`config.mk`:
```
export PLATFORM = asap7
export DESIGN_NAME = regfile_wb_ctrl
export DESIGN_NICKNAME = d
export VERILOG_FILES = /design/src/rtl/regfile_pkg.sv /design/src/rtl/wb_fifo.sv /design/src/rtl/regfile_wb_ctrl.sv
export SDC_FILE = /design/constraint.sdc
export NUM_CORES = 1
export LEC_CHECK = 0
export BUFFER_PORTS_ARGS = -buffer_cell BUFx4_ASAP7_75t_R
export CAP_MARGIN = 20
export CELL_PAD_IN_SITES_DETAIL_PLACEMENT = 1
export CELL_PAD_IN_SITES_GLOBAL_PLACEMENT = 2
export CORE_MARGIN = 2.5
export CORE_UTILIZATION = 43
export CORNER = TC
export DETAILED_ROUTE_END_ITERATION = 12
export PLACE_DENSITY = 0.85
export SYNTH_ARGS = -nofsm -noshare
export SYNTH_HDL_FRONTEND = slang
export SYNTH_SLANG_ARGS = --single-unit
```
`constraint.sdc`:
```
# times in ps, capacitances in fF
create_clock -name clk -period 1100 [get_ports clk]
set_input_delay 110 -clock clk [delete_from_list [all_inputs] [get_ports clk]]
set_output_delay 110 -clock clk [all_outputs]
set_load 2 [all_outputs]
```
`src/rtl/regfile_pkg.sv`:
```
// Shared types and sizes for the integer register-file write-back path.
package regfile_pkg;

  localparam int XLEN       = 64;
  localparam int REG_ADDR_W = 5;
  localparam int NUM_REGS   = 32;

  localparam logic [REG_ADDR_W-1:0] REG_ZERO = '0;

  typedef struct packed {
    logic [REG_ADDR_W-1:0] rd;
    logic [XLEN-1:0]       data;
  } wb_req_t;

endpackage

```
`src/rtl/wb_fifo.sv`:
```
// Synchronous FIFO of write-back requests; pointers carry one extra wrap bit
// so full and empty are told apart without a separate occupancy counter.
module wb_fifo
  import regfile_pkg::*;
#(
  parameter int DEPTH = 4,
  localparam int AW   = $clog2(DEPTH)
) (
  input  logic          clk,
  input  logic          reset,
  input  logic          push,
  input  wb_req_t       push_data,
  input  logic          pop,
  output wb_req_t       head,
  output logic          full,
  output logic          empty,
  output logic [AW:0]   count
);

  wb_req_t     mem [DEPTH];
  logic [AW:0] wr_ptr;
  logic [AW:0] rd_ptr;

  assign empty = (wr_ptr == rd_ptr);
  assign full  = (wr_ptr[AW] != rd_ptr[AW]) && (wr_ptr[AW-1:0] == rd_ptr[AW-1:0]);
  assign count = wr_ptr - rd_ptr;
  assign head  = mem[rd_ptr[AW-1:0]];

  always_ff @(posedge clk or posedge reset) begin
    if (reset) begin
      wr_ptr <= '0;
      rd_ptr <= '0;
    end else begin
      if (push && !full) wr_ptr <= wr_ptr + (AW+1)'(1);
      if (pop && !empty) rd_ptr <= rd_ptr + (AW+1)'(1);
    end
  end

  // NOTE: storage is not reset; an entry is only ever read after it was written.
  always_ff @(posedge clk) begin
    if (push && !full) mem[wr_ptr[AW-1:0]] <= push_data;
  end

endmodule

```
`src/rtl/regfile_wb_ctrl.sv`:
```
// Write-side controller for the 32x64 register file: ALU/load arbitration,
// load-return queue and outstanding-load scoreboard. Optional WB_BYPASS_EN.
module regfile_wb_ctrl
  import regfile_pkg::*;
#(
  parameter int LQ_DEPTH = 4,
  parameter int PEND_W   = 3
) (
  input  logic                      clk,
  input  logic                      reset,
  input  logic                      alu_valid,
  input  logic [REG_ADDR_W-1:0]     alu_rd,
  input  logic [XLEN-1:0]           alu_data,
  input  logic                      mem_valid,
  output logic                      mem_ready,
  input  logic [REG_ADDR_W-1:0]     mem_rd,
  input  logic [XLEN-1:0]           mem_data,
  input  logic                      issue_load_valid,
  input  logic [REG_ADDR_W-1:0]     issue_load_rd,
  output logic                      issue_load_ready,
  input  logic [REG_ADDR_W-1:0]     rs1,
  input  logic [REG_ADDR_W-1:0]     rs2,
  output logic                      rs1_pending,
  output logic                      rs2_pending,
  output logic                      reg_write,
  output logic [REG_ADDR_W-1:0]     wr_rd,
  output logic [XLEN-1:0]           wr_data,
  output logic [$clog2(LQ_DEPTH):0] lq_count
`ifdef WB_BYPASS_EN
  ,
  output logic                      fwd_rs1_hit,
  output logic                      fwd_rs2_hit,
  output logic [XLEN-1:0]           fwd_rs1_data,
  output logic [XLEN-1:0]           fwd_rs2_data
`endif
);

  localparam logic [PEND_W-1:0] PEND_MAX = '1;

  wb_req_t           lq_head;
  logic              lq_full;
  logic              lq_empty;
  logic              lq_push;
  logic              lq_pop;
  logic              alu_sel;
  logic [PEND_W-1:0] cnt [NUM_REGS];
  logic [NUM_REGS-1:0] inc_vec;
  logic [NUM_REGS-1:0] dec_vec;

  // Readiness depends only on registered occupancy, so a pop never frees a slot
  // for a push in the same cycle.
  assign mem_ready = !lq_full;
  assign lq_push   = mem_valid && mem_ready;
  assign alu_sel   = alu_valid && (alu_rd != REG_ZERO);
  assign lq_pop    = !alu_sel && !lq_empty;

  wb_fifo #(.DEPTH(LQ_DEPTH)) u_lq (
    .clk       (clk),
    .reset     (reset),
    .push      (lq_push),
    .push_data ('{rd: mem_rd, data: mem_data}),
    .pop       (lq_pop),
    .head      (lq_head),
    .full      (lq_full),
    .empty     (lq_empty),
    .count     (lq_count)
  );

  // NOTE: registered state uses non-blocking assignments only, so every flop
  // samples the pre-edge values regardless of block ordering.
  always_ff @(posedge clk or posedge reset) begin
    if (reset) begin
      reg_write <= 1'b0;
      wr_rd     <= '0;
      wr_data   <= '0;
    end else begin
      reg_write <= 1'b0;
      if (alu_sel) begin
        reg_write <= 1'b1;
        wr_rd     <= alu_rd;
        wr_data   <= alu_data;
      end else if (lq_pop && (lq_head.rd != REG_ZERO)) begin
        reg_write <= 1'b1;
        wr_rd     <= lq_head.rd;
        wr_data   <= lq_head.data;
      end
    end
  end

  assign issue_load_ready = (cnt[issue_load_rd] != PEND_MAX);
  assign rs1_pending      = (cnt[rs1] != '0);
  assign rs2_pending      = (cnt[rs2] != '0);

  // NOTE: every always_comb output gets a default first so no latch is inferred.
  always_comb begin
    inc_vec = '0;
    dec_vec = '0;
    if (issue_load_valid && issue_load_ready && (issue_load_rd != REG_ZERO))
      inc_vec[issue_load_rd] = 1'b1;
    if (lq_pop && (lq_head.rd != REG_ZERO) && (cnt[lq_head.rd] != '0))
      dec_vec[lq_head.rd] = 1'b1;
  end

  // Entry 0 is only ever written by reset, which keeps it constant zero.
  always_ff @(posedge clk or posedge reset) begin
    if (reset) begin
      for (int r = 0; r < NUM_REGS; r++) cnt[r] <= '0;
    end else begin
      for (int r = 1; r < NUM_REGS; r++) begin
        if (inc_vec[r] && !dec_vec[r])      cnt[r] <= cnt[r] + PEND_W'(1);
        else if (dec_vec[r] && !inc_vec[r]) cnt[r] <= cnt[r] - PEND_W'(1);
      end
    end
  end

  // A load returning to a register with nothing outstanding breaks the protocol.
  a_no_underflow : assert property (@(posedge clk) disable iff (reset)
    (lq_pop && (lq_head.rd != REG_ZERO)) |-> (cnt[lq_head.rd] != '0));

`ifdef WB_BYPASS_EN
  assign fwd_rs1_hit  = reg_write && (wr_rd == rs1) && (rs1 != REG_ZERO);
  assign fwd_rs2_hit  = reg_write && (wr_rd == rs2) && (rs2 != REG_ZERO);
  assign fwd_rs1_data = wr_data;
  assign fwd_rs2_data = wr_data;
`endif

endmodule

```
==> results of run 1 <==
per-layer routing:
layer / GRT usage [%] / vias up / part of all wire (%) / routed length (um)
M1: - / 10340 / - / -
M2: 21.94 / 15860 / 36 / 3766
M3: 21.33 / 1600 / 49 / 5166
M4: 3.182 / 271 / 10 / 1075
M5: 2.851 / 0 / 4.8 / 506
M6: 0 / 0 / 0 / 0
M7: 0 / - / 0 / 0
state kept, by name, indices dropped and copies added, names as in the netlist:
name and cells:
u_lq.mem 276, cnt 93, wr_data 64, wr_rd 5, u_lq.rd_ptr 3, u_lq.wr_ptr 3, reg_write 1
kinds of logic (layout without fill, tap and decap cells):
group                    Yosys count  after routing
AND/OR/NAND/NOR                  936            936
AO/OA/AOI/OAI                    929            929
buffers and inverters            545            643
flip-flops                       445            445
XOR/XNOR                          83             83
adder cells (fa/ha/maj)           28             28
other                              1            169
how the worst max path moves through the flow:
| stage | start | to | slack [ps] | cells past startpoint |
|---|---|---|---|---|
| global route | u_lq.rd_ptr[0] | cnt[37] | 266 | 14 |
| detailed placement | u_lq.rd_ptr[1] | cnt[13] | 284 | 14 |
| global placement | u_lq.rd_ptr[1] | cnt[13] | 308 | 14 |
| finish | u_lq.rd_ptr[0] | cnt[13] | 289 | 14 |
| floorplan | u_lq.rd_ptr[1] | cnt[35] | 465 | 21 |
| CTS | u_lq.rd_ptr[1] | cnt[13] | 278 | 14 |
through the flow:
step	instance area [um^2]	hold slack (ps)	cells	util (%)	power (mW)
2_1_floorplan	384.4	59.14	3135	-	2.721
3_3_place_gp	402.4	62.89	3451	46.72	2.959
3_5_place_dp	402.4	62.81	3451	46.72	2.991
4_1_cts	413.4	24.83	3499	48.00	3.349
5_1_grt	415.4	20.83	3504	48.23	3.476
6_report	415.4	28.07	3504	48.23	3.359
critical path: stages (launching register included):
cell and delay, ps:
DFFASRHQNx1_ASAP7_75t_R 67, INVx2_ASAP7_75t_R 45, BUFx3_ASAP7_75t_R 69, OA211x2_ASAP7_75t_R 67, AO21x1_ASAP7_75t_R 45, AND3x1_ASAP7_75t_R 63
OAI21x1_ASAP7_75t_R 19, AND4x1_ASAP7_75t_R 33, AND4x1_ASAP7_75t_R 120, AOI21x1_ASAP7_75t_R 55, OR2x2_ASAP7_75t_R 42, FAx1_ASAP7_75t_R 62
AND2x2_ASAP7_75t_R 37, OAI21x1_ASAP7_75t_R 12, OA211x2_ASAP7_75t_R 29
area by class of cell:
cell class | count | share of cell area (%)
timing repair buffer | 265 | 6.936
inverter | 330 | 3.489
multi-input combinational | 1976 | 48.44
sequential | 445 | 34.80
clock inverter | 12 | 0.4458
clock buffer | 36 | 2.211
tie | 169 | 1.780
tap | 271 | 1.902
cell usage after synthesis, drive strengths merged, types with 5 or more instances:
library cell | n | area [um^2]
AOI21 | 48 | 5.599
NAND3 | 9 | 1.443
NAND2 | 231 | 20.21
OR2 | 22 | 1.925
AOI211 | 24 | 4.199
AO22 | 6 | 0.7873
XNOR2 | 78 | 12.77
AND3 | 92 | 8.048
DFFHQN | 276 | 80.48
OA21 | 36 | 3.674
XOR2 | 5 | 0.8019
FA | 28 | 5.715
OAI21 | 61 | 7.115
BUF | 215 | 16.85
AND4 | 46 | 4.695
OA22 | 5 | 0.7290
OR3 | 177 | 15.48
INV | 330 | 14.45
OA211 | 317 | 36.97
DFFASRHQN | 169 | 64.06
AO21 | 414 | 36.23
AOI22 | 9 | 1.312
OR5 | 6 | 0.6998
NOR2 | 301 | 26.33
OR4 | 10 | 1.021
AND2 | 38 | 3.324
power by group:
part | switching, mW | internal, mW | leakage, nW
Combinational | 1.06 | 0.839 | 208
Sequential | 0.204 | 0.896 | 93.8
Clock | 0.181 | 0.180 | 15.7
Total | 1.44 | 1.92 | 317
==> impl_metrics.tcl, run 1 <==
set metrics [dict create \
    grt_first_pass_wirelength_um 15470 \
    post-dp-hpwl_um 7462 \
    synthDistinctLibCells 41 \
    timing_worst_slew_pin_value_ps 313.2 \
    tritoncts "built" \
    gr-usage-all-layers_pct 10.16 \
    outcome "complete, no violations" \
    clk_pin_slew_worst_paths_ps 19 \
    share_of_the_synthesized_area_in_compound_gates_ao_oa_aoi_oai_pct 26.06 \
    tritoncts_num_sinks 445 \
    highest_clock_rate_mhz 1233 \
    initial_utilization_pct 43.78 \
    pins_over_their_slew_limit 0 \
    synth_comb_area_leader "compound AO/OA/AOI/OAI gates" \
    mappedNetlistArea_um2 377.1 \
    rsz_0062_raised_after_global_routing "false" \
    yosys.area_share.xor_xnor_pct 3.600 \
    cp_data_required_time_ps 1176 \
    clock_latency_ps 105 \
    final.setup.worst_slack_ps 289.0 \
    gr-total-overflow 0 \
    first_global_vias 26360 \
    final_hold_viol_count 0 \
    layout-drive-gt1-share_pct 24.87 \
    worst_clock_skew_ps 16.11 \
    die_h_um 34.61 \
    totalWireLength_um 10510 \
    postCtsResizedCells 0 \
    drt-wirelength-per-cell_um 3.001 \
    place.gp.congestion 0.6100 \
    totalNegativeSetupSlack_ps 0 \
    route.antenna.remaining_nets 0 \
    antenna-diode-count 0 \
    root_buffer "BUFx8_ASAP7_75t_R" \
    viasPerCell 8.011 \
    die_area_mm2 0.001198 \
    reg2reg_depth 14 \
    layout_worst_path_cycle_share_pct 73.73 \
    ctsLongestPathBuffers 3 \
    holdCritPathClass "primary input to asynchronous set/reset pin" \
    layout.cells.most_common_list "AO21x1_ASAP7_75t_R, INVx1_ASAP7_75t_R, OA211x2_ASAP7_75t_R" \
    timing.critical_path.arrival_ps 887 \
    drt_drc_violations_left 0 \
    pd_cells_mw_per_mm2 8086 \
    area_growth_pct 10.16 \
    p_leak_nw 317.4 \
    fraction_of_the_mapped_netlist_area_in_adder_cells_pct 1.516 \
    postSynthCellCount 2967 \
    multi_input_comb_area_um2 201.2 \
    detail_route.iter0.violations 696 \
    reg2reg_to "cnt[13]" \
    cp_max_fo 43 \
    fp.coreArea_um2 861.3 \
    area.sequential_um2 144.5 \
    synthSimpleGateAreaFrac_pct 22.18 \
    synthArstFlopShare_pct 37.98 \
    setup_viol_count_final 0 \
    final.min_clock_period_ps 811.0 \
    cap_viol_max_count 0 \
    ys_seq_elements 445 \
    floorplan.die.width_um 34.61 \
    numCtsBuffers 26 \
    worst-r2r-setup-slack_ps 289 \
    post_synth.cell_area_avg_um2 0.1271 \
    r2r-start "u_lq.rd_ptr[0]" \
    nNetsFinal 3399 \
    cp-end-kind "flop" \
    critical_path.startpoint_type "flop" \
    synth_warnings 1 \
    worst-setup-path-type "flop to flop" \
    synth_sequential_area_ratio_pct 38.33 \
    drt_pre_antenna_iters 4 \
    port_buffers 234 \
    pin_count_of_the_biggest_net_entering_global_routing 159 \
    slew-limit-headroom_pct 2.113 \
    final_common_cell "AO21x1_ASAP7_75t_R" \
    vias 28070 \
    filler_cell_count 5719 \
    preCtsSetupSlack_ps 283.7 \
    irDropWorstVdd_v 0.003750 \
    cts-htree-levels 1 \
    placementRows 108 \
    post_cts.repair.setup_buffers 0 \
    floorplan.io_pins 235 \
    hold_buffers 0 \
    yosys_most_used_dff "DFFHQNx1_ASAP7_75t_R" \
]
(Power assumes the default switching activity.)
==> run 2: changes to the inputs <==
Settings changed: CORE_UTILIZATION 43 to 40, PLACE_DENSITY 0.85 to 0.8.
Clock period 1100 ps to 765 ps, I/O delays scaled along.
==> run 2 against run 1 <==
Against the previous run:
- the flow now finishes with violations (max-slew violations)
- largest power group unchanged
- sequential cell count did not move
- wire length rose by 2.0%
- register-to-register slack got worse by 250 ps
- highest routed layer unchanged
- final cell count rose by 4.1%
- die area rose by 6.4%
- clock skew fell by 4.0 ps
- core utilization fell by 2.4 points
==> impl_metrics.tcl, run 2 (synthesized netlist as in run 1, its figures left out) <==
set metrics [dict create \
    outcome "complete, but fails checks" \
    violations "max-slew violations" \
    clock_latency_ps 104 \
    totalWireLength_um 10730 \
    placed_cells 3473 \
    rsz_0062_raised_after_global_routing "false" \
    placementRows 112 \
    highest_clock_rate_mhz 1379 \
    cp_data_required_time_ps 845 \
    cp-end-kind "flop" \
    largest_reg_flops 276 \
    root_buffer "BUFx8_ASAP7_75t_R" \
    viasPerCell 7.812 \
    filler_cell_count 6050 \
    initial_utilization_pct 40.73 \
    die_h_um 35.70 \
    layout-drive-gt1-share_pct 27.89 \
    critical_path.startpoint_type "flop" \
    crit_buf_inv 3 \
    holdCritPathClass "primary input to flop" \
    place.gp.congestion 0.5866 \
    setup_viol_count_final 0 \
    worst_clock_skew_ps 12.10 \
    cts-htree-levels 1 \
    final_common_cell "AO21x1_ASAP7_75t_R" \
    vias 28500 \
    timing_worst_slew_pin_value_ps 341.4 \
    layout_worst_path_cycle_share_pct 94.76 \
    gr-usage-all-layers_pct 9.694 \
    pin_count_of_the_biggest_net_entering_global_routing 186 \
    ctsLongestPathBuffers 3 \
    area_growth_pct 12.61 \
    cap_viol_max_count 0 \
    tritoncts "built" \
    floorplan.io_pins 235 \
    timing.critical_path.max_delay_family "compound AO/OA/AOI/OAI gates" \
    layout.cells.non_filler 3648 \
    antenna-diode-count 0 \
    die_area_mm2 0.001275 \
    timing.critical_path.arrival_ps 805 \
    tritoncts_num_sinks 445 \
    first_global_vias 26960 \
    port_buffers 234 \
    route.antenna.remaining_nets 0 \
    clk_pin_slew_worst_paths_ps 20 \
    worst-setup-path-type "flop to flop" \
    floorplan.die.width_um 35.70 \
    pd_cells_mw_per_mm2 11480 \
    final.min_clock_period_ps 724.9 \
    p_leak_nw 325.2 \
    gr-total-overflow 0 \
    slew-limit-headroom_pct -6.680 \
    drt_pre_antenna_iters 5 \
    pins_over_their_slew_limit 54 \
    cp_max_fo 76 \
    drt_drc_violations_left 0 \
    detail_route.iter0.violations 649 \
    nNetsFinal 3532 \
    critical_path.cell_chain "BUFx6f, OA211x2, NOR2x1, BUFx3, AOI211x1, OAI21x1, AND3x1, AND4x1, BUFx3, AOI21x1, OR2x2, FAx1, AND2x2, OAI21x1, OA211x2" \
    grt_first_pass_wirelength_um 15750 \
    postCtsResizedCells 0 \
    fp.coreArea_um2 925.9 \
    critical-path-slowest-cell "DFFASRHQNx1_ASAP7_75t_R" \
    totalNegativeSetupSlack_ps 0 \
    final_hold_viol_count 0 \
    layout.cells.most_common_list "AO21x1_ASAP7_75t_R, INVx1_ASAP7_75t_R, OA211x2_ASAP7_75t_R" \
    post-dp-hpwl_um 7571 \
    worst_path_largest_cell_delay_ps 69 \
    irDropWorstVdd_v 0.005850 \
    drt-wirelength-per-cell_um 2.941 \
    numCtsBuffers 27 \
]
## run 2: changes by cell type in the layout (fill, tap and decap cells not counted), sizes merged
| cell | previous run | this run |
|---|---|---|
| BUF | 301 | 438 |
| CKINVDC | 3 | 1 |
| INV | 339 | 338 |
## run 2: per-stage QoR
| step | util (%) | cell area (um^2) | setup WS [ps] | hold slack [ps] | total power, mW |
|---|---|---|---|---|---|
| global route | 45.86 | 424.6 | 25.68 | 0.09487 | 5.045 |
| global placement | 43.62 | 403.9 | 82.46 | 61.36 | 4.280 |
| finish | 45.86 | 424.6 | 40.07 | 5.440 | 4.873 |
| detailed placement | 43.62 | 403.9 | 70.62 | 62.48 | 4.327 |
| floorplan | - | 384.4 | 130.2 | 59.14 | 3.912 |
| CTS | 45.78 | 423.9 | 63.15 | 0.06670 | 4.879 |
## run 2: final cells by class
class / count / area [um^2] / share of cell area (%)
repair buffers: 397 / 37.50 / 8.831
well taps: 281 / 8.194 / 1.930
clock inverters: 9 / 1.123 / 0.2644
inverters: 330 / 14.49 / 3.413
tie cells: 169 / 7.392 / 1.741
multi-input cells: 1976 / 201.2 / 47.38
clock buffers: 41 / 10.18 / 2.397
flip-flops and latches: 445 / 144.5 / 34.04
## run 2: final timing paths
| path | startpoint | to | slack (ps) | depth (start not counted) |
|---|---|---|---|---|
| hold / removal | mem_rd[2] | u_lq.mem[0][66] | 5 | 2 |
| setup / recovery | u_lq.rd_ptr[0] | cnt[61] | 40 | 15 |
| hold reg to reg | cnt[21] | cnt[21] | 61 | 1 |
| min in group asynchronous | reset | cnt[15] | 12 | 3 |
| max in group asynchronous | reset | cnt[33] | 566 | 5 |
| setup reg to reg | u_lq.rd_ptr[0] | cnt[61] | 40 | 15 |
## run 2: worst reg2reg max path, delay by kind of cell (launching register included)
kind / cells / stage delay, ps
buffers and inverters: 3 / 150
AO/OA/AOI/OAI: 6 / 267
AND/OR/NAND/NOR: 5 / 159
adder cells (fa/ha/maj): 1 / 61
flip-flops: 1 / 69
## run 2: metal layers
layer  routed length (um)  global-route usage [%]  vias to the layer above
M1                      -                       -                    10610
M2                   4018                   20.84                    16320
M3                   5421                   20.94                     1314
M4                    906                   2.895                      256
M5                    380                   2.138                        0
M6                      0                       0                        0
M7                      0                       0                        -
## run 2: repair_timing
item	CTS	global route
setup buffers	0	0
hold buffers	120	4
endpoints found under the hold margin	286	8
## run 2: power breakdown
| part | switching (mW) | internal [mW] |
|---|---|---|
| registers | 0.291 | 1.29 |
| clock network | 0.261 | 0.283 |
| logic | 1.53 | 1.22 |
==> run 3: changes to the inputs <==
Settings changed: SYNTH_HIERARCHICAL set to 1, SYNTH_MINIMUM_KEEP_SIZE set to 0.
==> run 3 against run 2 <==
Against the previous run:
- the run still ends with max-slew violations unresolved
- worst hold slack better by 1.3 ps
- via count is 2.1% lower
- non-clock buffer count is 41 lower
- synthesized area is 3.4% lower
- wire length is 2.1% lower
- final cell count is 4.6% lower
- sequential power is 4% lower
- largest cell class unchanged
==> impl_metrics.tcl, run 3 <==
set metrics [dict create \
    timing.critical_path.arrival_ps 793 \
    port_buffers 234 \
    tritoncts_num_sinks 445 \
    irDropWorstVdd_v 0.005066 \
    m4WireLength_um 911 \
    final.min_clock_period_ps 718.9 \
    final.setup.worst_slack_ps 46.08 \
    post_synth.cell_area_avg_um2 0.1276 \
    yosysMostFrequentCell "INVx1_ASAP7_75t_R" \
    layout-drive-gt1-share_pct 28.22 \
    netSwitchingPower_mw 1.716 \
    preCtsSetupSlack_ps 35.64 \
    postSynthCellCount 2853 \
    tritoncts "built" \
    initial_utilization_pct 40.76 \
    drt_drc_violations_left 0 \
    detail_route.wirelength.m2_um 3704 \
    placementRows 110 \
    reg2reg_to "cnt[44]" \
    pin_count_of_the_biggest_net_entering_global_routing 279 \
    yosys.area_share.xor_xnor_pct 4.589 \
    slew-limit-headroom_pct -6.290 \
    place.gp.congestion 0.5948 \
    grt_first_pass_wirelength_um 15360 \
    p_comb_share_pct 51.8 \
    floorplan.die.width_um 35.17 \
    area_growth_pct 11.89 \
    post-dp-hpwl_um 7089 \
    root_buffer "BUFx8_ASAP7_75t_R" \
    worst-r2r-setup-slack_ps 46 \
    cp_max_fo 20 \
    timing_worst_slew_pin_value_ps 340.1 \
    antenna-diode-count 0 \
    floorplan.io_pins 235 \
    die_area_mm2 0.001237 \
    totalNegativeSetupSlack_ps 0 \
    violations "max-slew violations" \
    ctsLongestPathBuffers 3 \
    viasPerCell 8.018 \
    largest_reg_flops 276 \
    ys_seq_elements 445 \
    p_seq_share_pct 35.2 \
    p_leak_nw 310.4 \
    share_of_the_synthesized_area_in_compound_gates_ao_oa_aoi_oai_pct 25.55 \
    gr-usage-all-layers_pct 9.816 \
    route.antenna.remaining_nets 0 \
    numCtsBuffers 26 \
    holdCritPathClass "primary input to flop" \
    highest_clock_rate_mhz 1391 \
    post_synth_most_frequent_cells "INVx1_ASAP7_75t_R, AO32x1_ASAP7_75t_R, DFFHQNx1_ASAP7_75t_R" \
    clock_latency_ps 103 \
    postCtsResizedCells 0 \
    hold_start "mem_data[1]" \
    synthArstFlopShare_pct 37.98 \
    cp-end-kind "flop" \
    synth_comb_area_leader "compound AO/OA/AOI/OAI gates" \
    layout_worst_path_cycle_share_pct 93.98 \
    cap_viol_max_count 0 \
    worst-setup-path-type "flop to flop" \
    worst_hold_slack_ps 6.743 \
    clk_pin_slew_worst_paths_ps 20 \
    synth.top_cells.by_area "DFFHQNx1_ASAP7_75t_R, DFFASRHQNx1_ASAP7_75t_R, AO32x1_ASAP7_75t_R" \
    synth_sequential_area_ratio_pct 39.70 \
    yosys_most_used_dff "DFFHQNx1_ASAP7_75t_R" \
    final_hold_viol_count 0 \
    vias 27890 \
    synthSimpleGateAreaFrac_pct 16.98 \
    cts-htree-levels 1 \
    fp.coreArea_um2 893.3 \
    timing.hold.worst_endpoint "u_lq/mem[2][1]" \
    drt_pre_antenna_iters 4 \
    synthDistinctLibCells 47 \
    final_standard_cell_utilization_of_the_core_pct 45.60 \
    rsz_0062_raised_after_global_routing "false" \
    depth_of_the_worst_hold_timing_path 2 \
    totalWireLength_um 10510 \
    cp_data_required_time_ps 839 \
    pd_cells_mw_per_mm2 10540 \
    switch_share_pct 39.97 \
    final_common_cell "INVx1_ASAP7_75t_R" \
    layout.cells.most_common_list "INVx1_ASAP7_75t_R, AO32x1_ASAP7_75t_R, DFFHQNx1_ASAP7_75t_R" \
    die_h_um 35.17 \
    m3WireLength_um 5340 \
    fraction_of_the_mapped_netlist_area_in_adder_cells_pct 1.626 \
    mappedNetlistArea_um2 364.1 \
    detail_route.iter0.violations 665 \
    nNetsFinal 3370 \
    synth_warnings 33 \
    reg2reg_depth 18 \
    worst_clock_skew_ps 13.31 \
    synthDominantCellAreaShare_pct 22.11 \
    netlist.top_cell.by_area "DFFHQNx1_ASAP7_75t_R" \
    clockPowerShare_pct 13.0 \
    r2r-start "u_lq/rd_ptr[0]" \
    pins_over_their_slew_limit 25 \
    outcome "complete, but fails checks" \
    setup_viol_count_final 0 \
    p_int_mw 2.577 \
    critical_path.startpoint_type "flop" \
    first_global_vias 26370 \
    drt-wirelength-per-cell_um 3.020 \
    gr-total-overflow 0 \
]
run 3: cells by family (layout without fill, tap and decap cells):
kind of cell	Yosys count	in the layout
adder cells (fa/ha/maj)	29	29
AO/OA/AOI/OAI	852	852
flip-flops	445	445
AND/OR/NAND/NOR	661	661
other	2	169
XOR/XNOR	102	102
buffers and inverters	762	945
run 3: metal layers:
layer | vias to the layer above | track usage [%] | share of wire [%]
M3 | 1532 | 21.27 | 51
M1 | 10180 | - | -
M2 | 15920 | 20.72 | 35
M5 | 4 | 3.103 | 5.2
M4 | 256 | 2.403 | 8.7
M7 | - | 0 | 0
M6 | 0 | 0 | 0
run 3: worst max-delay path by stage:
stage | from | end | slack [ps] | depth (start not counted)
3_3_place_gp | u_lq/rd_ptr[0] | cnt[32] | 51 | 18
5_1_grt | u_lq/rd_ptr[0] | cnt[44] | 28 | 18
6_report | u_lq/rd_ptr[0] | cnt[44] | 46 | 18
3_5_place_dp | u_lq/rd_ptr[0] | cnt[44] | 36 | 18
4_1_cts | u_lq/rd_ptr[0] | cnt[44] | 32 | 18
2_1_floorplan | u_lq/rd_ptr[0] | cnt[38] | 99 | 20
run 3: worst max-delay path, stage by stage, from the launching register on:
cell	delay [ps]
DFFASRHQNx1_ASAP7_75t_R	79
BUFx3_ASAP7_75t_R	44
NAND2x1_ASAP7_75t_R	19
OA211x2_ASAP7_75t_R	28
AO21x1_ASAP7_75t_R	35
INVx1_ASAP7_75t_R	42
AND3x1_ASAP7_75t_R	47
OA21x2_ASAP7_75t_R	32
OR4x1_ASAP7_75t_R	45
OR4x1_ASAP7_75t_R	49
OA21x2_ASAP7_75t_R	64
NAND3x1_ASAP7_75t_R	53
AND3x1_ASAP7_75t_R	31
INVx1_ASAP7_75t_R	12
FAx1_ASAP7_75t_R	23
INVx1_ASAP7_75t_R	19
NOR2x1_ASAP7_75t_R	14
AO21x2_ASAP7_75t_R	25
XNOR2x1_ASAP7_75t_R	21
run 3: power by group through the flow:
stage / logic, mW / clock network (mW) / registers [mW]
floorplan: 1.90 / 0 / 1.48
global placement: 2.17 / 0 / 1.53
detailed placement: 2.20 / 0 / 1.54
CTS: 2.22 / 0.564 / 1.51
global route: 2.34 / 0.584 / 1.53
finish: 2.23 / 0.558 / 1.51
run 3: final cells by class:
cell class                      instances  area, um^2
Tie cell                              169       7.392
Clock inverter                         11       1.414
Timing Repair Buffer                  356       34.22
Fill cell                            5781       486.0
Tap cell                              276       8.048
Sequential cell                       445       144.5
Inverter                              541       23.74
Multi-Input combinational cell       1644       177.5
Clock buffer                           37       10.50
run 3: timing repair:
| item | CTS | global route |
|---|---|---|
| hold endpoints to repair | 146 | 4 |
| hold buffers | 79 | 4 |
| setup endpoints to repair | 0 | 2 |
| setup buffers | 0 | 5 |
run 3: stage by stage:
step / std cells / power (mW) / cell area, um^2
after CTS: 3470 / 4.293 / 406.6
after detailed placement: 3343 / 3.738 / 389.0
after floorplan: 3020 / 3.386 / 371.4
after global routing: 3479 / 4.448 / 407.4
after global placement: 3343 / 3.700 / 389.0
final: 3479 / 4.293 / 407.4
